===== src/rtl/instr_fetch_unit.sv =====
// Fetch stage: owns the PC, drives word addresses into a 1-cycle instruction ROM and
// queues returned words for decode. Optional macro IF_RANGE_CHECK_EN adds the out-of-range fault.
module instr_fetch_unit #(
    parameter int unsigned ADDR_W   = 6,
    parameter int unsigned QDEPTH   = 2,
    parameter logic [31:0] RESET_PC = 32'h0000_0000
) (
    input  logic              CLK,
    input  logic              RST_N,
    output logic [ADDR_W-1:0] Address,
    input  logic [31:0]       Instr,
    input  logic              Redirect_Valid,
    input  logic [31:0]       Redirect_Target,
    output logic              IF_Valid,
    input  logic              IF_Ready,
    output logic [31:0]       IF_Instr,
    output logic [31:0]       IF_PC,
    output logic              Fetch_Fault
);
    localparam int unsigned PTR_W  = (QDEPTH > 1) ? $clog2(QDEPTH) : 1;
    localparam int unsigned CNT_W  = $clog2(QDEPTH + 1);
    localparam logic [31:0] PC_RST = RESET_PC & ~32'h3;

    logic [31:0]      r_pc;
    logic [31:0]      r_req_pc;
    logic             r_inflight;
    logic [31:0]      r_q_instr [QDEPTH];
    logic [31:0]      r_q_pc    [QDEPTH];
    logic [PTR_W-1:0] r_rd_ptr;
    logic [PTR_W-1:0] r_wr_ptr;
    logic [CNT_W-1:0] r_count;
    logic             r_fault;

    logic             w_pop;
    logic             w_push;
    logic             w_credit;
    logic             w_oor;
    logic             w_try;
    logic             w_issue;
    logic [31:0]      w_pc_nxt;
    logic             w_inflight_nxt;
    logic [CNT_W-1:0] w_count_nxt;
    logic [PTR_W-1:0] w_rd_ptr_nxt;
    logic [PTR_W-1:0] w_wr_ptr_nxt;
    logic             w_fault_nxt;

    function automatic logic [PTR_W-1:0] ptr_inc(input logic [PTR_W-1:0] p);
        return (32'(p) == QDEPTH - 1) ? '0 : p + PTR_W'(1);
    endfunction

    assign Address  = r_pc[ADDR_W+1:2];
    assign IF_Valid = (r_count != '0);
    assign IF_Instr = r_q_instr[r_rd_ptr];
    assign IF_PC    = r_q_pc[r_rd_ptr];
`ifdef IF_RANGE_CHECK_EN
    assign Fetch_Fault = r_fault;
    assign w_oor       = |r_pc[31:ADDR_W+2];
`else
    assign Fetch_Fault = 1'b0;
    assign w_oor       = 1'b0;
`endif

    // Credit counts queued words plus the word in flight, so a return can never overflow the queue.
    always_comb begin
        w_pop          = IF_Valid & IF_Ready & ~Redirect_Valid;
        w_push         = r_inflight & ~Redirect_Valid;
        w_credit       = (32'(r_count) + 32'(r_inflight) - 32'(w_pop)) < QDEPTH;
        w_try          = w_credit & ~Redirect_Valid & ~r_fault;
        w_issue        = w_try & ~w_oor;
        w_pc_nxt       = r_pc;
        w_inflight_nxt = w_issue;
        w_count_nxt    = r_count + CNT_W'(w_push) - CNT_W'(w_pop);
        w_rd_ptr_nxt   = r_rd_ptr;
        w_wr_ptr_nxt   = r_wr_ptr;
        w_fault_nxt    = r_fault;
        if (Redirect_Valid) begin
            w_pc_nxt       = Redirect_Target & ~32'h3;
            w_inflight_nxt = 1'b0;
            w_count_nxt    = '0;
            w_rd_ptr_nxt   = '0;
            w_wr_ptr_nxt   = '0;
            w_fault_nxt    = 1'b0;
        end else begin
            if (w_issue) w_pc_nxt = r_pc + 32'd4;
            if (w_push)  w_wr_ptr_nxt = ptr_inc(r_wr_ptr);
            if (w_pop)   w_rd_ptr_nxt = ptr_inc(r_rd_ptr);
            if (w_try && w_oor) w_fault_nxt = 1'b1;
        end
    end

    always_ff @(posedge CLK or negedge RST_N) begin
        if (!RST_N) begin
            r_pc       <= PC_RST;
            r_req_pc   <= '0;
            r_inflight <= 1'b0;
            r_rd_ptr   <= '0;
            r_wr_ptr   <= '0;
            r_count    <= '0;
            r_fault    <= 1'b0;
            for (int i = 0; i < int'(QDEPTH); i++) begin
                r_q_instr[i] <= '0;
                r_q_pc[i]    <= '0;
            end
        end else begin
            r_pc       <= w_pc_nxt;
            r_inflight <= w_inflight_nxt;
            r_rd_ptr   <= w_rd_ptr_nxt;
            r_wr_ptr   <= w_wr_ptr_nxt;
            r_count    <= w_count_nxt;
            r_fault    <= w_fault_nxt;
            if (w_issue) r_req_pc <= r_pc;
            if (w_push) begin
                r_q_instr[r_wr_ptr] <= Instr;
                r_q_pc[r_wr_ptr]    <= r_req_pc;
            end
        end
    end

    a_no_overflow: assert property (@(posedge CLK) disable iff (!RST_N)
        !(w_push && !w_pop && (32'(r_count) == QDEPTH)));

endmodule

===== config.mk =====
export PLATFORM = ihp-sg13g2
export DESIGN_NAME = instr_fetch_unit
export DESIGN_NICKNAME = d
export VERILOG_FILES = /design/src/rtl/instr_fetch_unit.sv
export SDC_FILE = /design/constraint.sdc
export NUM_CORES = 1
export LEC_CHECK = 0
export BUFFER_PORTS_ARGS = -buffer_cell sg13g2_buf_4
export CAP_MARGIN = 0
export CELL_PAD_IN_SITES_DETAIL_PLACEMENT = 1
export CELL_PAD_IN_SITES_GLOBAL_PLACEMENT = 1
export CORE_MARGIN = 20
export CORE_UTILIZATION = 44
export DETAILED_ROUTE_END_ITERATION = 8
export PLACE_DENSITY = 0.86
export SYNTH_ARGS = -nofsm -noshare
export SYNTH_HDL_FRONTEND = slang
export SYNTH_SLANG_ARGS = --single-unit

===== constraint.sdc =====
create_clock -name CLK -period 1.9 [get_ports CLK]
set_input_delay 0.19 -clock CLK [delete_from_list [all_inputs] [get_ports CLK]]
set_output_delay 0.19 -clock CLK [all_outputs]
set_load 0.1 [all_outputs]

===== ihp-sg13g2_excerpts/config.mk =====
# Some lines of ihp-sg13g2/config.mk
# A value set with ?= is a default, which the design's own settings replace.
export DONT_USE_CELLS += \
sg13g2_lgcp_1 \
sg13g2_sighold \
sg13g2_slgcp_1 \
sg13g2_dfrbp_2
export IO_PLACER_V ?= Metal2
export IO_PLACER_H ?= Metal3
export MIN_ROUTING_LAYER    ?= Metal2
export MAX_ROUTING_LAYER    ?= Metal5

===== ihp-sg13g2_excerpts/tech.lef =====
# Some lines of ihp-sg13g2/lef/sg13g2_tech.lef
LAYER Metal2
  TYPE ROUTING ;
  DIRECTION VERTICAL ;
  PITCH 0.48 ;
  WIDTH 0.20 ;
END Metal2
LAYER Metal3
  TYPE ROUTING ;
  DIRECTION HORIZONTAL ;
  PITCH 0.42 ;
  WIDTH 0.20 ;
END Metal3
LAYER Metal4
  TYPE ROUTING ;
  DIRECTION VERTICAL ;
  PITCH 0.48 ;
  WIDTH 0.20 ;
END Metal4
LAYER Metal5
  TYPE ROUTING ;
  DIRECTION HORIZONTAL ;
  PITCH 0.42 ;
  WIDTH 0.20 ;
END Metal5
# Some lines of ihp-sg13g2/lef/sg13g2_stdcell.lef
SITE CoreSite
  CLASS CORE ;
  SIZE 0.48 BY 3.78 ;
END CoreSite

===== ihp-sg13g2_excerpts/setRC.tcl =====
# Some lines of ihp-sg13g2/setRC.tcl
# Resistance in kohm and capacitance in pF, per um of wire. Final timing uses extracted values instead.
set_layer_rc -layer Metal2 -resistance 2.53519E-03 -capacitance 1.69121E-04
set_layer_rc -layer Metal3 -resistance 1.54329E-03 -capacitance 1.82832E-04
set_layer_rc -layer Metal4 -resistance 6.31424E-04 -capacitance 1.66454E-04
set_layer_rc -layer Metal5 -resistance 6.84051E-04 -capacitance 8.57431E-05
set_wire_rc -signal -resistance 2.07259E-03 -capacitance 1.73072E-04
set_wire_rc -clock -resistance 2.48603E-03 -capacitance 1.44812E-04

===== ihp-sg13g2_excerpts/cells.lib =====
/* An excerpt, not the whole library; the values are those that the flow read. Cells: for some kinds
   of gate, the type with the most instances after synthesis of the first run. It also covers part
   of the worst setup path after synthesis of the first run. Delay tables are given for some arcs of
   that path, cut to the rows and columns near its slews and loads. Where several tables fit an
   arc's edges, the slowest sets its delay; tables that set no delay on this path are left out. The
   other tables are samples, cut to their first index points. Everything else is left out. */
/* ihp-sg13g2/lib/sg13g2_stdcell_typ_1p20V_25C.lib */
library (sg13g2_stdcell_typ_1p20V_25C) {
  delay_model : table_lookup;
  capacitive_load_unit (1,pf);
  leakage_power_unit : "1pW";
  time_unit : "1ns";
  voltage_unit : "1V";
  input_threshold_pct_fall : 50;
  input_threshold_pct_rise : 50;
  nom_temperature : 25;
  nom_voltage : 1.2;
  output_threshold_pct_fall : 50;
  output_threshold_pct_rise : 50;
  slew_lower_threshold_pct_fall : 20;
  slew_lower_threshold_pct_rise : 20;
  slew_upper_threshold_pct_fall : 80;
  slew_upper_threshold_pct_rise : 80;
  operating_conditions (sg13g2_stdcell_typ_1p20V_25C) {
    process : 1;
    temperature : 25;
    voltage : 1.2;
  }
  power_lut_template (POWER_7x7ds1) {
    variable_1 : input_transition_time;
    variable_2 : total_output_net_capacitance;
  }
  lu_table_template (TIMING_DELAY_7x7ds1) {
    variable_1 : input_net_transition;
    variable_2 : total_output_net_capacitance;
  }
  power_lut_template (passive_POWER_7x1ds1) {
    variable_1 : input_transition_time;
  }
  cell (sg13g2_a21o_1) {
    area : 12.7008;
    pin (X) {
      direction : "output";
      function : "((A1*A2)+B1)";
      timing () {
        related_pin : "B1";
        timing_sense : positive_unate;
        timing_type : combinational;
        when : "(A1 * !A2)";
        cell_fall (TIMING_DELAY_7x7ds1) {
          index_1 ("0.0186, 0.0966");
          index_2 ("0.001, 0.0234");
          values ( \
            "0.0901402, 0.154753", \
            "0.12255, 0.187535" \
          );
        }
      }
    }
    pin (A1) {
      direction : "input";
      capacitance : 0.00271758;
    }
    pin (A2) {
      direction : "input";
      capacitance : 0.00280734;
    }
    pin (B1) {
      direction : "input";
      capacitance : 0.00263163;
    }
  }
  cell (sg13g2_and4_1) {
    area : 14.5152;
    pin (X) {
      direction : "output";
      function : "(A*B*C*D)";
      timing () {
        related_pin : "A";
        timing_sense : positive_unate;
        timing_type : combinational;
        cell_rise (TIMING_DELAY_7x7ds1) {
          index_1 ("0.0186, 0.0966");
          index_2 ("0.001, 0.0234");
          values ( \
            "0.113783, 0.19665", \
            "0.14386, 0.227413" \
          );
        }
      }
    }
    pin (A) {
      direction : "input";
      capacitance : 0.00236977;
    }
    pin (B) {
      direction : "input";
      capacitance : 0.00249579;
    }
    pin (C) {
      direction : "input";
      capacitance : 0.00249119;
    }
    pin (D) {
      direction : "input";
      capacitance : 0.00249915;
    }
  }
  cell (sg13g2_buf_4) {
    area : 14.5152;
    pin (X) {
      direction : "output";
      function : "A";
      timing () {
        related_pin : "A";
        timing_sense : positive_unate;
        timing_type : combinational;
        cell_fall (TIMING_DELAY_7x7ds1) {
          index_1 ("0.0186, 0.0966, 0.174");
          index_2 ("0.001, 0.0936, 0.156");
          values ( \
            "0.0624446, 0.126646, 0.162059", \
            "0.0998451, 0.165055, 0.200625", \
            "0.124525, 0.191821, 0.227359" \
          );
        }
      }
    }
    pin (A) {
      direction : "input";
      capacitance : 0.00370215;
    }
  }
  cell (sg13g2_dfrbpq_1) {
    area : 48.9888;
    cell_leakage_power : 510.516;
    pin (Q) {
      direction : "output";
      function : "IQ";
      timing () {
        related_pin : "CLK";
        timing_sense : non_unate;
        timing_type : rising_edge;
        cell_rise (TIMING_DELAY_7x7ds1) {
          index_1 ("0.0186, 0.0966");
          index_2 ("0.001, 0.0234, 0.039");
          values ( \
            "0.156312, 0.221556, 0.264872", \
            "0.193883, 0.259702, 0.303134" \
          );
        }
      }
    }
    pin (CLK) {
      direction : "input";
      capacitance : 0.00276968;
      internal_power () {
        rise_power (passive_POWER_7x1ds1) {
          index_1 ("0.0186, 0.0966, 0.174");
          values ( \
            "0.0110468, 0.0106605, 0.0106869" \
          );
        }
      }
    }
    pin (D) {
      direction : "input";
      capacitance : 0.00141962;
    }
    pin (RESET_B) {
      direction : "input";
      capacitance : 0.00508666;
    }
    ff (IQ,IQN) {
      clear : "RESET_B'";
      clocked_on : "CLK";
      next_state : "D";
    }
  }
  cell (sg13g2_mux2_1) {
    area : 18.144;
    cell_leakage_power : 246.339;
    pin (X) {
      direction : "output";
      function : "(!S*A0)+(S*A1)";
      timing () {
        related_pin : "S";
        timing_sense : negative_unate;
        timing_type : combinational;
        when : "(A0 * !A1)";
        cell_fall (TIMING_DELAY_7x7ds1) {
          index_1 ("0.0966, 0.174, 0.3294");
          index_2 ("0.001, 0.0234");
          values ( \
            "0.171992, 0.237997", \
            "0.193266, 0.259153", \
            "0.223782, 0.289763" \
          );
        }
      }
      internal_power () {
        related_pin : "S";
        rise_power (POWER_7x7ds1) {
          index_1 ("0.0186, 0.0966");
          index_2 ("0.001, 0.0234");
          values ( \
            "0.00907677, 0.00945737", \
            "0.00898543, 0.00934673" \
          );
        }
      }
    }
    pin (A0) {
      direction : "input";
      capacitance : 0.00278055;
    }
    pin (A1) {
      direction : "input";
      capacitance : 0.00288461;
    }
    pin (S) {
      direction : "input";
      capacitance : 0.00505031;
    }
  }
  cell (sg13g2_nand2_1) {
    area : 7.2576;
    cell_leakage_power : 81.2456;
    pin (Y) {
      direction : "output";
      function : "!(A*B)";
    }
    pin (A) {
      direction : "input";
      capacitance : 0.00288593;
    }
    pin (B) {
      direction : "input";
      capacitance : 0.00297812;
    }
  }
  cell (sg13g2_nand4_1) {
    area : 10.8864;
    pin (Y) {
      direction : "output";
      function : "!(A*B*C*D)";
      timing () {
        related_pin : "B";
        timing_sense : negative_unate;
        timing_type : combinational;
        cell_fall (TIMING_DELAY_7x7ds1) {
          index_1 ("0.0186, 0.0966");
          index_2 ("0.001, 0.0234, 0.039");
          values ( \
            "0.0712232, 0.249198, 0.371532", \
            "0.0971045, 0.281225, 0.404159" \
          );
        }
      }
    }
    pin (A) {
      direction : "input";
      capacitance : 0.00287103;
    }
    pin (B) {
      direction : "input";
      capacitance : 0.00301034;
    }
    pin (C) {
      direction : "input";
      capacitance : 0.00302907;
    }
    pin (D) {
      direction : "input";
      capacitance : 0.00299934;
    }
  }
  cell (sg13g2_nor4_2) {
    area : 21.7728;
    pin (Y) {
      direction : "output";
      function : "!(A+B+C+D)";
      timing () {
        related_pin : "C";
        timing_sense : negative_unate;
        timing_type : combinational;
        cell_rise (TIMING_DELAY_7x7ds1) {
          index_1 ("0.0186, 0.0966, 0.174");
          index_2 ("0.001, 0.0468");
          values ( \
            "0.0914896, 0.366506", \
            "0.115165, 0.392629", \
            "0.13108, 0.416917" \
          );
        }
      }
    }
    pin (A) {
      direction : "input";
      capacitance : 0.00575888;
    }
    pin (B) {
      direction : "input";
      capacitance : 0.00571716;
    }
    pin (C) {
      direction : "input";
      capacitance : 0.00567206;
    }
    pin (D) {
      direction : "input";
      capacitance : 0.00553397;
    }
  }
  cell (sg13g2_o21ai_1) {
    area : 9.072;
    cell_leakage_power : 126.64;
    pin (Y) {
      direction : "output";
      function : "!((A1+A2)*B1)";
    }
    pin (A1) {
      direction : "input";
      capacitance : 0.00337155;
    }
    pin (A2) {
      direction : "input";
      capacitance : 0.0033406;
    }
    pin (B1) {
      direction : "input";
      capacitance : 0.00320963;
    }
  }
}

# Yosys cells after proc, flatten, opt, wreduce, memory -nomap -nowiden
# Cells that the tools add are included.
# op_classes
addsub	7
n_lt_le_gt_ge	4
n_mux	21
bitwise_logic	9
n_reduce_logical	5
# op_table
operator	count
32-bit 2-to-1 mux	9
64-bit bitwise mux	2
32-bit by 3-bit adder with 32-bit output (second input constant)	1
32-bit demux with 1-bit select	1
32-bit by 2-bit less-than comparator with 1-bit output (second input constant)	1
1-bit 2-to-1 mux	8
2-bit nonzero test	4
1-bit bitwise AND	5
2-bit >= comparator (second input constant)	2
1-bit NOT with 2-bit output	2
3-bit by 1-bit subtractor with 4-bit output	1
2-bit by 1-bit adder with 3-bit output	1
1-bit adder (second input constant)	2
2-bit by 1-bit adder with 2-bit output	1
2-bit by 1-bit less-than comparator with 1-bit output (second input constant)	1
2-bit 2-to-1 mux	1
1-bit NOT	2
2-bit by 1-bit subtractor with 2-bit output	1
1-bit logical AND	1
# totals
ff_bits	198
input_bits	68
out_inout_bits	72
elab_cells	57

# Longest topological paths before layout
# Gate-level depths: netlist of the first run.
# logic_depth
word_depth	9
mapped_depth	9
ltp_nobuf	5

# Worst setup path before layout of the first run
# No wires, ideal clock.
# synth_path
path_type	reg-to-reg
startpoint	register r_pc[5]
endpoint	register r_pc[26]
setup_ps	119
arrival_ps	1096
required_ps	1781
path_slack_ps	685
path_stages_with_launch	9
path_buffers	3
synth_period_minus_slack_ps	1215
path_cell_list	dfrbpq_1 buf_8 and4_1 buf_8 nand4_1 buf_4 nor4_2 mux2_1 a21o_1
# synth_via
elab_chain_len	3
# synth_lines
element	line_no	rtl
start: declaration	24	logic [31:0] r_pc;
start signal: assignment	105	r_pc <= w_pc_nxt;
32-bit by 3-bit adder with 32-bit output	84	if (w_issue) w_pc_nxt = r_pc + 32'd4;
32-bit 2-to-1 mux	84	
32-bit 2-to-1 mux	76	if (Redirect_Valid) begin
# No other way between the ends. The select of a mux whose other input is x is not followed.
# A chain may end at the register's enable or synchronous reset.

# Worst setup path in the final report of the first run
# layout_path
startpoint	register r_pc[6]
endpoint	register r_pc[18]
# Same word-level chain as after synthesis.

# Cells and area after synthesis of the first run, for the excerpt's cell types
# synth_cell_usage
lib_cell	count	area_um2
mux2_1	219	3973.5
dfrbpq_1	189	9258.9
nand2_1	31	225.0
o21ai_1	26	235.9
nand4_1	11	119.8
a21o_1	7	88.9
buf_4	6	87.1
nor4_2	5	108.9
and4_1	3	43.5
types not in the excerpt (28)	168	1810.7
total	665	15952.1

# Slew, load and delay along the worst setup path after synthesis of the first run
# No wires, ideal clock.
# synth_launch
path_type	reg-to-reg
launch_clock_arrival_ns	0.0000
# synth_path_arcs
lib_cell	pins	edge_in_out	input_slew_ns	load_cap_pF	cell_delay_ns	t_out_ns
dfrbpq_1	CLK to Q	rise to rise	0.0000	0.0110	0.1764	0.1764
buf_8	A to X	rise to rise	0.0555	0.0196	0.0811	0.2575
and4_1	A to X	rise to rise	0.0250	0.0087	0.1448	0.4023
buf_8	A to X	rise to rise	0.0610	0.0242	0.0856	0.4879
nand4_1	B to Y	rise to fall	0.0275	0.0036	0.0945	0.5824
buf_4	A to X	fall to fall	0.0795	0.0302	0.1121	0.6945
nor4_2	C to Y	fall to rise	0.0393	0.0051	0.1224	0.8169
mux2_1	S to X	rise to fall	0.1130	0.0026	0.1811	0.9980
a21o_1	B1 to X	fall to fall	0.0342	0.0014	0.0978	1.0959
# synth_capture
arrival_ns	1.0959
required_ns	1.7811
path_slack_ns	0.6852

==> results of run 1 <==
==> report_power, final <==
group	switching, mW	internal [mW]	total, mW
clock network	1.21	2.50	3.71
logic	2.37	1.44	3.81
registers	0.468	6.86	7.33
total	4.05	10.8	14.9
==> cell families (layout without fill, tap and decap cells) <==
family	count (synthesis)	after routing	share of synthesized area [%]
multiplexers	219	219	24.9
flip-flops	189	189	58.0
AND/OR/NAND/NOR	127	127	7.90
buffers and inverters	66	317	4.48
AO/OA/AOI/OAI	38	38	2.34
XOR/XNOR	25	25	2.27
other	1	3	0.0455
==> worst paths after layout <==
check | cells past startpoint | endpoint | slack (ns)
max | 6 | r_pc[18]$_DFFE_PN0P_ | 0.25
max in group asynchronous | 4 | r_q_instr[9]$_DFFE_PN0P_ | 1.19
min in group asynchronous | 2 | r_pc[4]$_DFFE_PN0P_ | 0.16
max reg2reg | 6 | r_pc[18]$_DFFE_PN0P_ | 0.25
min | 3 | r_pc[11]$_DFFE_PN0P_ | 0.02
min reg2reg | 1 | r_q_instr[23]$_DFFE_PN0P_ | 0.32
==> worst max-delay path, cell delays in order, from the launching register on <==
cell and delay [ns]:
sg13g2_dfrbpq_1 0.26, sg13g2_and4_1 0.32, sg13g2_nand4_1 0.36, sg13g2_buf_1 0.18, sg13g2_nor4_2 0.13, sg13g2_xnor2_1 0.13
sg13g2_o21ai_1 0.12
==> synthesized netlist by cell type, types with 2 or more instances <==
cell type          n
sg13g2_nand2_1    31
sg13g2_xor2_1      5
sg13g2_a21oi_1     3
sg13g2_and2_1      5
sg13g2_and4_1      3
sg13g2_inv_1       4
sg13g2_buf_1      26
sg13g2_buf_2      18
sg13g2_nand4_1    11
sg13g2_and3_1      5
sg13g2_o21ai_1    26
sg13g2_or4_1       2
sg13g2_nand3_1    17
sg13g2_a21o_1      7
sg13g2_buf_8      10
sg13g2_nand2b_1    3
sg13g2_xnor2_1    20
sg13g2_buf_4       6
sg13g2_nor2_1     12
sg13g2_nor4_1     13
sg13g2_nor4_2      5
sg13g2_a22oi_1     2
sg13g2_mux2_1    219
sg13g2_dfrbpq_1  189
sg13g2_nor3_1      4
sg13g2_nor2b_1     7
sg13g2_nand2_2     2
==> area by class of cell <==
| cell class | instances | area share (%) |
|---|---|---|
| clock buffer | 49 | 7.49 |
| clock inverter | 3 | 0.0813 |
| inverter | 6 | 0.199 |
| multi-input combinational | 409 | 29.7 |
| sequential | 189 | 46.1 |
| tie | 3 | 0.108 |
| timing repair buffer | 259 | 16.3 |
==> per-layer routing <==
layer   up-vias  global-route usage, %  wire [um]
Metal5        -                      0          0
Metal3       56                   12.8      14400
Metal1     3018                      -          -
Metal2     2839                   21.6      19100
Metal4        0                 0.0326        263
==> cells in the final DEF (no fill, tap or decap), types with 11 or more instances in the layout <==
cell	netlist	layout
sg13g2_buf_16	0	16
sg13g2_nand2_1	31	31
sg13g2_buf_8	10	34
sg13g2_buf_4	6	135
sg13g2_buf_1	26	74
sg13g2_nand3_1	17	17
sg13g2_dfrbpq_1	189	189
sg13g2_nor2_1	12	12
sg13g2_xnor2_1	20	20
sg13g2_o21ai_1	26	26
sg13g2_mux2_1	219	219
sg13g2_nor4_1	13	13
sg13g2_dlygate4sd3_1	0	42
sg13g2_nand4_1	11	11
==> flip-flops by register name (all words and copies together), names as in the netlist <==
| register | count |
|---|---|
| r_req_pc | 30 |
| r_inflight | 1 |
| r_rd_ptr | 1 |
| r_wr_ptr | 1 |
| r_q_pc | 60 |
| r_pc | 30 |
| r_q_instr | 64 |
| r_count | 2 |
==> through the flow <==
stage	setup slack [ns]	util [%]	area, um^2	hold slack [ns]	instances
final	0.253	57.0	20100	0.0206	918
after global routing	0.134	57.0	20100	0.00109	918
after CTS	0.205	56.5	19900	0.0000268	907
after detailed placement	0.342	50.8	17900	0.309	824
after global placement	0.392	50.8	17900	0.308	824
after floorplan	0.685	-	16000	0.287	667
==> results by group, run 1 <==
Logic synthesis
  • Post-synthesis average cell area: 24.0 um^2
  • Post-synthesis cell area: 16000 um^2
  • Flip-flop cell with the highest count after synthesis: sg13g2_dfrbpq_1
  • Cell variety after synth: 37
  • Most area-hungry cell type in the Yosys netlist: sg13g2_dfrbpq_1
  • Cells taking the most area after synthesis: sg13g2_dfrbpq_1 58%, sg13g2_mux2_1 25%, sg13g2_xnor2_1 1.8%
  • Fraction of synthesized cell area taken by the top area cell type: 58.0%
  • Gate Count Post-Synth: 665
  • Flops & latches, synth: 189
  • Number of warnings issued by yosys: 1
  • Post-synthesis sequential area ratio: 58.0%

Critical path
  • Critical path capture point type: register
  • Worst path arrival time: 1.88 ns
  • Max Fanout on Critical Path: 7
  • Category of the worst setup path launch point: register
  • Kind of critical path: register to register
  • Launch point of the worst reg-to-reg path: r_pc[6]$_DFFE_PN0P_
  • Origin of the worst setup path: r_pc[6]$_DFFE_PN0P_
  • Critical Path RT: 2.13 ns

Drt
  • Length of the first detailed-routing pass in iterations: 4
  • Vias: 5913
  • Vias per inst: 6.44
  • Wire per inst: 36.8 um
  • Remaining antenna violation count after routing: 0
  • Drt first-iter violations: 266
  • DRC violation count after routing: 0
  • Detailed Route WL: 33.8 mm

STA
  • Number of hold-slack violations in the final timing report: 0
  • Transition time at the pin with the least slew margin: 0.390 ns
  • Rel. slew slack: 84.5%
  • Max-fanout violation count: 1
  • Fmax: 607 MHz
  • Setup total negative slack: 0 ns
  • Fin. max-slew vios: 0
  • Setup repair after global routing missed its margin: false
  • Period Utilization, post-route: 86.7%
  • Setup-failing EPs final: 0
  • Clock Skew: 0.00493 ns
  • Clock period minus worst slack: 1.65 ns

Clock tree
  • Number of buffers inserted during clock tree synthesis: 49
  • Post-CTS repair timing setup buffer count: 0
  • Cells resized by post-CTS repair: 0
  • CTS Buffer Depth: 3
  • Clock transition at the registers of the reported paths: 0.03 ns
  • Hold Buf Count CTS: 31
  • Cell at the root of the clock tree: sg13g2_buf_8
  • Number of H-tree levels: 5
  • TritonCTS clock tree: done
  • Latest clock arrival within the worst-skew pair: 0.37 ns
  • CTS sink count: 189

Final layout
  • Layout net count: 985
  • Area taken by multi-input logic gates: 5970 um^2
  • Share of final-layout standard cells stronger than drive strength 1: 22.3%
  • Layout-stage area growth over the synthesis result: 25.9%
  • Reg area: 9260 um^2
  • Antenna diode count: 0
  • Number of fill cells in the layout: 1986

Power
  • P_leak: 1050 nW
  • Worst voltage drop across the vdd grid: 8.65 mV
  • Total power: 14.9 mW
  • Power density over the cells: 740 nW/um^2

Floorplan
  • FP Rows: 49
  • Die Footprint: 53100 um^2
  • Number of I/O pins: 140
  • Vertical die dimension: 230 um
  • Effective utilization at floorplan: 45.3%
  • Tapcells: 0
  • Standard cell core area: 35200 um^2
  • X dimension of the die: 230 um

Placement
  • HPWL reported at the end of detailed placement: 24.6 mm
  • Final estimated routing congestion in global placement: 0.577
  • Quantity of I/O buffers inserted on ports: 134

Global route
  • Global-route wire length before repair: 51.2 mm
  • Pin count of the biggest net entering global routing: 17
  • Initial antenna violation count: 0
  • Global route overflow: 0
  • Total Routing Usage GR: 8.36%
  • Via count of the first global-routing pass: 6608

Run status
  • Violations in the final reports: max-fanout violations
  • Run status: complete, but fails checks

Hold path
  • Hold path start: Redirect_Target[11]
  • Classification of the worst-slack hold path: input port to register

Run
  • # Max-Cap Violations: 0
No activity file was read; power rests on OpenSTA's default activity.
==> inputs of run 2 (changes only) <==
Settings changed: RECOVER_POWER from default to 50.
==> run 2 against run 1 <==
Against the previous run: utilization decreased by 0.23 points; the run still ends with max-fanout violations unresolved; sequential power about the same; die area unchanged; first-iteration DRC count decreased by 7.9%; hold slack improved by 0.0015 ns; register-to-register slack about the same; clock skew about the same; clock power about the same; global-route usage unchanged.
==> results by group, run 2 (synthesized netlist as in run 1, its figures left out) <==
Run status
  • Run status: complete, but fails checks
  • Violations in the final reports: max-fanout violations

Floorplan
  • FP Rows: 49 (unchanged)
  • Effective utilization at floorplan: 45.3% (unchanged)
  • Number of I/O pins: 140 (unchanged)
  • Vertical die dimension: 230 um (unchanged)
  • Standard cell core area: 35200 um^2 (unchanged)
  • Tapcells: 0 (unchanged)
  • Die Footprint: 53100 um^2 (unchanged)
  • X dimension of the die: 230 um (unchanged)

Placement
  • Worst setup slack after placement: 0.342 ns (unchanged)
  • Final estimated routing congestion in global placement: 0.577 (unchanged)
  • Quantity of I/O buffers inserted on ports: 134 (unchanged)
  • HPWL reported at the end of detailed placement: 24.6 mm (unchanged)

STA
  • Worst-case setup margin in the final layout: 0.250 ns (-0.00288 ns)
  • Rel. slew slack: 82.4% (-2.0 points)
  • Number of hold-slack violations in the final timing report: 0 (unchanged)
  • Clock Skew: 0.00542 ns (+0.000485 ns)
  • Setup-failing EPs final: 0 (unchanged)
  • Period Utilization, post-route: 86.8% (+0.15 points)
  • Setup repair after global routing missed its margin: false
  • Max-fanout violation count: 1 (unchanged)
  • Fin. max-slew vios: 0 (unchanged)
  • Setup total negative slack: 0 ns (unchanged)
  • Clock period minus worst slack: 1.65 ns (+0.00288 ns)
  • Fmax: 606 MHz (-0.17%)
  • Transition time at the pin with the least slew margin: 0.440 ns (+0.0503 ns)
  • Worst hold-check slack: 0.0221 ns (+0.00147 ns)

Drt
  • DRC violation count after routing: 0 (unchanged)
  • Vias: 5935 (+0.37%)
  • Drt first-iter violations: 245 (-7.9%)
  • Vias per inst: 6.47 (+0.37%)
  • Length of the first detailed-routing pass in iterations: 4 (unchanged)
  • Wire per inst: 36.8 um (about the same)
  • Remaining antenna violation count after routing: 0 (unchanged)
  • Detailed Route WL: 33.8 mm (about the same)

Clock tree
  • Clock transition at the registers of the reported paths: 0.03 ns (about the same)
  • TritonCTS clock tree: done
  • Number of buffers inserted during clock tree synthesis: 49 (unchanged)
  • CTS sink count: 189 (unchanged)
  • Latest clock arrival within the worst-skew pair: 0.37 ns (about the same)
  • Number of H-tree levels: 5 (unchanged)
  • Post-CTS repair timing setup buffer count: 0 (unchanged)
  • Cells resized by post-CTS repair: 0 (unchanged)
  • Cell at the root of the clock tree: sg13g2_buf_8
  • Hold Buf Count CTS: 31 (unchanged)
  • CTS Buffer Depth: 3 (unchanged)

Critical path
  • Flop-to-flop setup slack: 0.25 ns (about the same)
  • Worst path arrival time: 1.89 ns (about the same)
  • Critical-path cell list: inv_1, a21oi_1, buf_1, nor4_1, xnor2_1, o21ai_1
  • Max stage delay on crit path: 0.33 ns (-0.03 ns)
  • Kind of critical path: register to register
  • Dominant delay contributor by cell family on the critical path: compound AO/OA/AOI/OAI gates
  • Buffers and inverters on the worst path: 2 (+1)
  • R2r worst-path depth: 6 (unchanged)
  • Terminus of the critical flop-to-flop path: r_pc[12]$_DFFE_PN0P_
  • Max Fanout on Critical Path: 8 (+1)
  • Critical Path RT: 2.14 ns (about the same)
  • Cell type of the slowest stage on the worst timing path: sg13g2_nor4_1
  • Launch point of the worst reg-to-reg path: r_inflight$_DFF_PN0_
  • Critical path capture point type: register
  • Category of the worst setup path launch point: register

Global route
  • Global route overflow: 0 (unchanged)
  • Initial antenna violation count: 0 (unchanged)
  • Via count of the first global-routing pass: 6608 (unchanged)
  • Pin count of the biggest net entering global routing: 17 (unchanged)
  • Global-route wire length before repair: 51.2 mm (unchanged)
  • Total Routing Usage GR: 8.36% (unchanged)

Hold path
  • Hold path cells: 3 (unchanged)
  • Classification of the worst-slack hold path: input port to register
  • Hold path start: Redirect_Target[11]
  • Endpoint with the worst hold slack: r_pc[11]$_DFFE_PN0P_

Final layout
  • Share of final-layout standard cells stronger than drive strength 1: 20.8% (-1.5 points)
  • Largest regs: r_q_instr: 64 flops, r_q_pc: 60 flops
  • Layout-stage area growth over the synthesis result: 25.4%
  • Most common library cell in the layout ignoring fill and taps: sg13g2_mux2_1
  • Layout net count: 985 (unchanged)
  • Largest reg by FF count: r_q_instr
  • Antenna diode count: 0 (unchanged)
  • Number of flip-flops in the largest register: 64 (unchanged)
  • Commonest non-fill, non-tap cells in the layout: 219 x sg13g2_mux2_1, 189 x sg13g2_dfrbpq_1, 126 x sg13g2_buf_4, 86 x sg13g2_buf_1, 42 x sg13g2_dlygate4sd3_1

Power
  • Total power: 14.8 mW (-0.11%)
  • Power density over the cells: 742 nW/um^2 (+0.28%)
  • Worst voltage drop across the vdd grid: 8.65 mV (about the same)
  • P_leak: 1050 nW (+0.17%)

Run
  • # Max-Cap Violations: 0 (unchanged)
==> run 2: changes by cell type in the layout (fill, tap and decap cells not counted) <==
| cell | change |
|---|---|
| sg13g2_buf_1 | +12 |
| sg13g2_buf_4 | -9 |
| sg13g2_buf_2 | -3 |
| sg13g2_inv_1 | +1 |
| sg13g2_inv_4 | -1 |
| sg13g2_nand2_1 | +1 |
| sg13g2_nand2_2 | -1 |
==> run 2: worst register-to-register path, stage by stage (launching register included) <==
cell and delay (ns):
sg13g2_dfrbpq_1 0.25, sg13g2_inv_1 0.13, sg13g2_a21oi_1 0.24, sg13g2_buf_1 0.21
sg13g2_nor4_1 0.33, sg13g2_xnor2_1 0.26, sg13g2_o21ai_1 0.11
==> run 2: layer usage <==
| metal | GRT usage [%] | vias to the layer above | routed length [um] |
|---|---|---|---|
| Metal3 | 12.8 | 63 | 14400 |
| Metal4 | 0.0326 | 0 | 377 |
| Metal5 | 0 | - | 0 |
| Metal2 | 21.6 | 2853 | 19000 |
| Metal1 | - | 3019 | - |
==> run 2: per-stage QoR <==
stage	instance area [um^2]	utilization [%]	cells
global placement	17900	50.8	824
floorplan	16000	-	667
detailed placement	17900	50.8	824
CTS	19900	56.5	907
finish	20000	56.8	918
global route	20000	56.8	918
==> run 2: area by class of cell <==
type | count | area (um^2)
Inverter | 6 | 34.5
Tie cell | 3 | 21.8
Clock buffer | 49 | 1500
Multi-Input combinational cell | 409 | 5970
Fill cell | 1994 | 15200
Clock inverter | 3 | 16.3
Timing Repair Buffer | 259 | 3200
Sequential cell | 189 | 9260
==> run 2: power breakdown <==
part           switching, mW  total [mW]  internal (mW)
Combinational           2.37        3.80           1.43
Clock                   1.21        3.71           2.50
Sequential             0.468        7.33           6.86
==> run 2: how the worst max path moves through the flow <==
stage	to	slack, ns	start	depth (start not counted)
after floorplan	r_pc[26]$_DFFE_PN0P_	0.69	r_pc[5]$_DFFE_PN0P_	8
after global placement	r_pc[24]$_DFFE_PN0P_	0.39	r_pc[5]$_DFFE_PN0P_	5
after detailed placement	r_pc[18]$_DFFE_PN0P_	0.34	r_pc[6]$_DFFE_PN0P_	6
after CTS	IF_Instr[19]	0.20	r_rd_ptr$_DFFE_PN0P_	4
after global routing	r_pc[18]$_DFFE_PN0P_	0.14	r_pc[6]$_DFFE_PN0P_	6
final	r_pc[12]$_DFFE_PN0P_	0.25	r_inflight$_DFF_PN0_	6
==> inputs of run 3 (changes only) <==
Settings changed: ABC_AREA from default to 1, PLACE_DENSITY 0.86 to 0.89.
==> run 3 against run 2 <==
Against the previous run: the run ends with max-fanout violations, negative setup slack unresolved; clock skew is 0.0047 ns higher; global-route usage is 0.85 points higher; hold slack worse by 0.0065 ns; total power is 5.9% higher; first-iteration DRC count is 30% higher; synthesized cell count is 34% higher; die area is 2.6% lower; non-clock buffer count is 51 higher; critical endpoint is now r_pc[27]$_DFFE_PN0P_; highest routed layer unchanged.
==> results by group, run 3 <==
Run status
  • Run status: complete, but fails checks
  • Violations in the final reports: max-fanout violations, negative setup slack

STA
  • Fin. max-slew vios: 0 (unchanged)
  • Number of hold-slack violations in the final timing report: 0 (unchanged)
  • Max-fanout violation count: 1 (unchanged)
  • Setup total negative slack: -2.45 ns (-2.45 ns)
  • Clock Skew: 0.0101 ns (+0.00471 ns)
  • Fmax: 448 MHz (-26%)
  • Rel. slew slack: 82.9% (+0.41 points)
  • Setup repair after global routing missed its margin: true
  • Worst-case setup margin in the final layout: -0.332 ns (-0.582 ns)
  • Setup-failing EPs final: 10 (+10)
  • Clock period minus worst slack: 2.23 ns (+0.582 ns)
  • Period Utilization, post-route: 117% (+31 points)
  • Transition time at the pin with the least slew margin: 0.430 ns (-0.0102 ns)

Placement
  • Final estimated routing congestion in global placement: 0.516 (-11%)
  • Quantity of I/O buffers inserted on ports: 134 (unchanged)
  • Cell Count Post-Placement: 1105 (+34%)
  • HPWL reported at the end of detailed placement: 25.2 mm (+2.4%)

Final layout
  • Largest regs: r_q_instr: 64 flops, r_q_pc: 60 flops
  • Layout Cells excl Fill: 1193 (+30%)
  • Largest reg by FF count: r_q_instr
  • Number of fill cells in the layout: 2149 (+7.8%)
  • Layout-stage area growth over the synthesis result: 29.1%
  • Commonest non-fill, non-tap cells in the layout: 198 x sg13g2_nand2_1, 186 x sg13g2_dfrbpq_1, 163 x sg13g2_o21ai_1, 155 x sg13g2_buf_1, 126 x sg13g2_buf_4
  • Share of final-layout standard cells stronger than drive strength 1: 17.0% (-3.8 points)
  • Number of flip-flops in the largest register: 64 (unchanged)
  • Antenna diode count: 0 (unchanged)
  • Most common library cell in the layout ignoring fill and taps: sg13g2_nand2_1
  • Layout net count: 1259 (+28%)
  • Core Util, Final: 58.7% (+1.9 points)

Clock tree
  • TritonCTS clock tree: done
  • CTS sink count: 189 (unchanged)
  • Clock transition at the registers of the reported paths: 0.03 ns (about the same)
  • CTS Buffer Depth: 3 (unchanged)
  • Number of H-tree levels: 5 (unchanged)
  • Number of buffers inserted during clock tree synthesis: 49 (unchanged)
  • Cell at the root of the clock tree: sg13g2_buf_8
  • Latest clock arrival within the worst-skew pair: 0.38 ns (about the same)

Logic synthesis
  • Number of warnings issued by yosys: 1 (unchanged)
  • Flops & latches, synth: 189 (unchanged)
  • Post-synthesis cell area: 15400 um^2 (-3.2%)
  • Fraction of synthesized cell area taken by the top area cell type: 59.9% (+1.9 points)
  • Commonest cells in the synthesized netlist: 203 x sg13g2_nand2_1, 189 x sg13g2_dfrbpq_1, 163 x sg13g2_o21ai_1
  • Post-synthesis sequential area ratio: 59.9% (+1.9 points)
  • Cells taking the most area after synthesis: sg13g2_dfrbpq_1 60%, sg13g2_o21ai_1 9.6%, sg13g2_nand2_1 9.5%
  • Most area-hungry cell type in the Yosys netlist: sg13g2_dfrbpq_1
  • Post-synthesis average cell area: 17.4 um^2 (-27%)
  • Most frequent cell after synthesis: sg13g2_nand2_1
  • Cell variety after synth: 23 (-38%)
  • Flip-flop cell with the highest count after synthesis: sg13g2_dfrbpq_1
  • Gate Count Post-Synth: 888 (+34%)

Critical path
  • Max Fanout on Critical Path: 3 (-5)
  • Worst path arrival time: 2.48 ns (+0.59 ns)
  • Critical path capture point type: register
  • Category of the worst setup path launch point: register
  • Kind of critical path: register to register
  • Critical Path RT: 2.15 ns (about the same)

Floorplan
  • Standard cell core area: 34000 um^2 (-3.5%)
  • Effective utilization at floorplan: 45.5% (+0.17 points)
  • Die Footprint: 51700 um^2 (-2.6%)
  • FP Rows: 48 (-2.0%)
  • Tapcells: 0 (unchanged)
  • X dimension of the die: 227 um (-1.3%)
  • Number of I/O pins: 140 (unchanged)
  • Vertical die dimension: 227 um (-1.3%)

Drt
  • Vias per inst: 5.99 (-7.4%)
  • Remaining antenna violation count after routing: 0 (unchanged)
  • Length of the first detailed-routing pass in iterations: 4 (unchanged)
  • Detailed Route WL: 36.1 mm (+6.9%)
  • DRC violation count after routing: 0 (unchanged)
  • Wire per inst: 30.2 um (-18%)
  • Drt first-iter violations: 318 (+30%)
  • Vias: 7146 (+20%)

Global route
  • Global route overflow: 0 (unchanged)
  • Via count of the first global-routing pass: 7691 (+16%)
  • Global-route wire length before repair: 55.1 mm (+7.7%)
  • Initial antenna violation count: 0 (unchanged)
  • Total Routing Usage GR: 9.21% (+0.85 points)
  • Pin count of the biggest net entering global routing: 17 (unchanged)

Power
  • Worst voltage drop across the vdd grid: 36.5 mV (+320%)
  • Power density over the cells: 788 nW/um^2 (+6.2%)
  • Sw Ratio: 30.3% (+3.0 points)
  • Share of power burned in the clock network: 24.1% (-0.9 points)
  • Sequential share of power: 48.5% (-0.9 points)
  • P_leak: 904 nW (-14%)
  • Power spent charging and discharging nets: 4.76 mW (+18%)
  • Logic gate share of total power: 27.4% (+1.8 points)
  • Cell internal power dissipation: 11.0 mW (+1.5%)

Hold path
  • Classification of the worst-slack hold path: input port to register

Run
  • # Max-Cap Violations: 0 (unchanged)
## run 3: cell count changes after synthesis, sizes merged, moves of 5 or more
| cell | previous run | this run |
|---|---|---|
| nand2 | 33 | 204 |
| mux2 | 219 | 62 |
| o21ai | 26 | 163 |
| inv | 6 | 98 |
| a22oi | 2 | 22 |
| nor4 | 18 | 0 |
| a21oi | 3 | 15 |
| xnor2 | 20 | 9 |
| nor2 | 12 | 19 |
| a21o | 7 | 1 |
| and3 | 6 | 0 |
| nand4 | 11 | 5 |
| xor2 | 5 | 0 |
## run 3: metal layers
metal | vias to the layer above | GRT usage, % | routed length [um]
Metal1 | 3668 | - | -
Metal2 | 3397 | 24.0 | 20200
Metal3 | 81 | 14.0 | 15300
Metal4 | 0 | 0.0341 | 599
Metal5 | - | 0 | 0
## run 3: worst paths after layout
check | from | endpoint | slack (ns) | cells after the start
min reg2reg | r_req_pc[28]$_DFFE_PN0P_ | r_req_pc[28]$_DFFE_PN0P_ | 0.29 | 2
max | r_pc[5]$_DFFE_PN0P_ | r_pc[27]$_DFFE_PN0P_ | -0.33 | 16
min in group asynchronous | RST_N | r_q_pc[20]$_DFFE_PN0P_ | 0.31 | 2
max in group asynchronous | RST_N | r_q_instr[6]$_DFFE_PN0P_ | 0.99 | 4
max reg2reg | r_pc[5]$_DFFE_PN0P_ | r_pc[27]$_DFFE_PN0P_ | -0.33 | 16
min | Instr[28] | r_q_instr[60]$_DFFE_PN0P_ | 0.02 | 3
## run 3: power by group through the flow
stage | Clock, mW | Combinational (mW) | Sequential [mW]
floorplan | 0 | 3.13 | 7.48
global placement | 0 | 4.15 | 7.59
detailed placement | 0 | 4.26 | 7.65
CTS | 3.80 | 4.34 | 7.62
global route | 3.99 | 4.59 | 7.72
finish | 3.79 | 4.30 | 7.63
## run 3: final cells by class
cell class	instances	area, um^2	share of cell area, %
Tie cell	3	21.8	0.109
Multi-Input combinational cell	540	5230	26.2
Inverter	98	535	2.68
Timing Repair Buffer	310	3370	16.9
Clock buffer	50	1510	7.58
Sequential cell	189	9260	46.4
Clock inverter	3	16.3	0.0819
## run 3: cells by family after synthesis
| logic type | share of synthesized area (%) |
|---|---|
| multiplexers | 7.28 |
| flip-flops | 59.9 |
| AND/OR/NAND/NOR | 13.5 |
| XOR/XNOR | 0.846 |
| AO/OA/AOI/OAI | 12.1 |
| other | 0.0470 |
| buffers and inverters | 6.32 |
## run 3: worst max-delay path, stage by stage (launching register included)
cell and delay (ns):
sg13g2_dfrbpq_1 0.18, sg13g2_inv_1 0.05, sg13g2_nor3_2 0.11, sg13g2_nand4_1 0.18, sg13g2_nor3_2 0.12, sg13g2_nand4_1 0.23, sg13g2_nor3_2 0.12, sg13g2_nand4_1 0.17
sg13g2_nor3_2 0.13, sg13g2_nand4_1 0.21, sg13g2_nor3_2 0.17, sg13g2_buf_1 0.13, sg13g2_nand2_2 0.05, sg13g2_buf_2 0.08, sg13g2_nand2_1 0.03, sg13g2_nand3_1 0.09
sg13g2_nand2_1 0.05
## run 3: timing repair
action,in CTS,in global routing
pin swaps,1,3
setup endpoints to repair,6,21
setup buffers,15,8
resized for setup,3,13
hold buffers,15,4
hold endpoints to repair,24,4
## run 3: metrics by stage
step	hold WS (ns)	worst slack [ns]	total power [mW]	instance area [um^2]
after global routing	0.00483	-0.448	16.3	19900
after global placement	0.277	-0.0275	11.7	18000
after CTS	0.0000987	-0.0961	15.8	19900
after detailed placement	0.280	-0.106	11.9	18000
after floorplan	0.268	-0.423	10.6	15500
final	0.0156	-0.332	15.7	19900
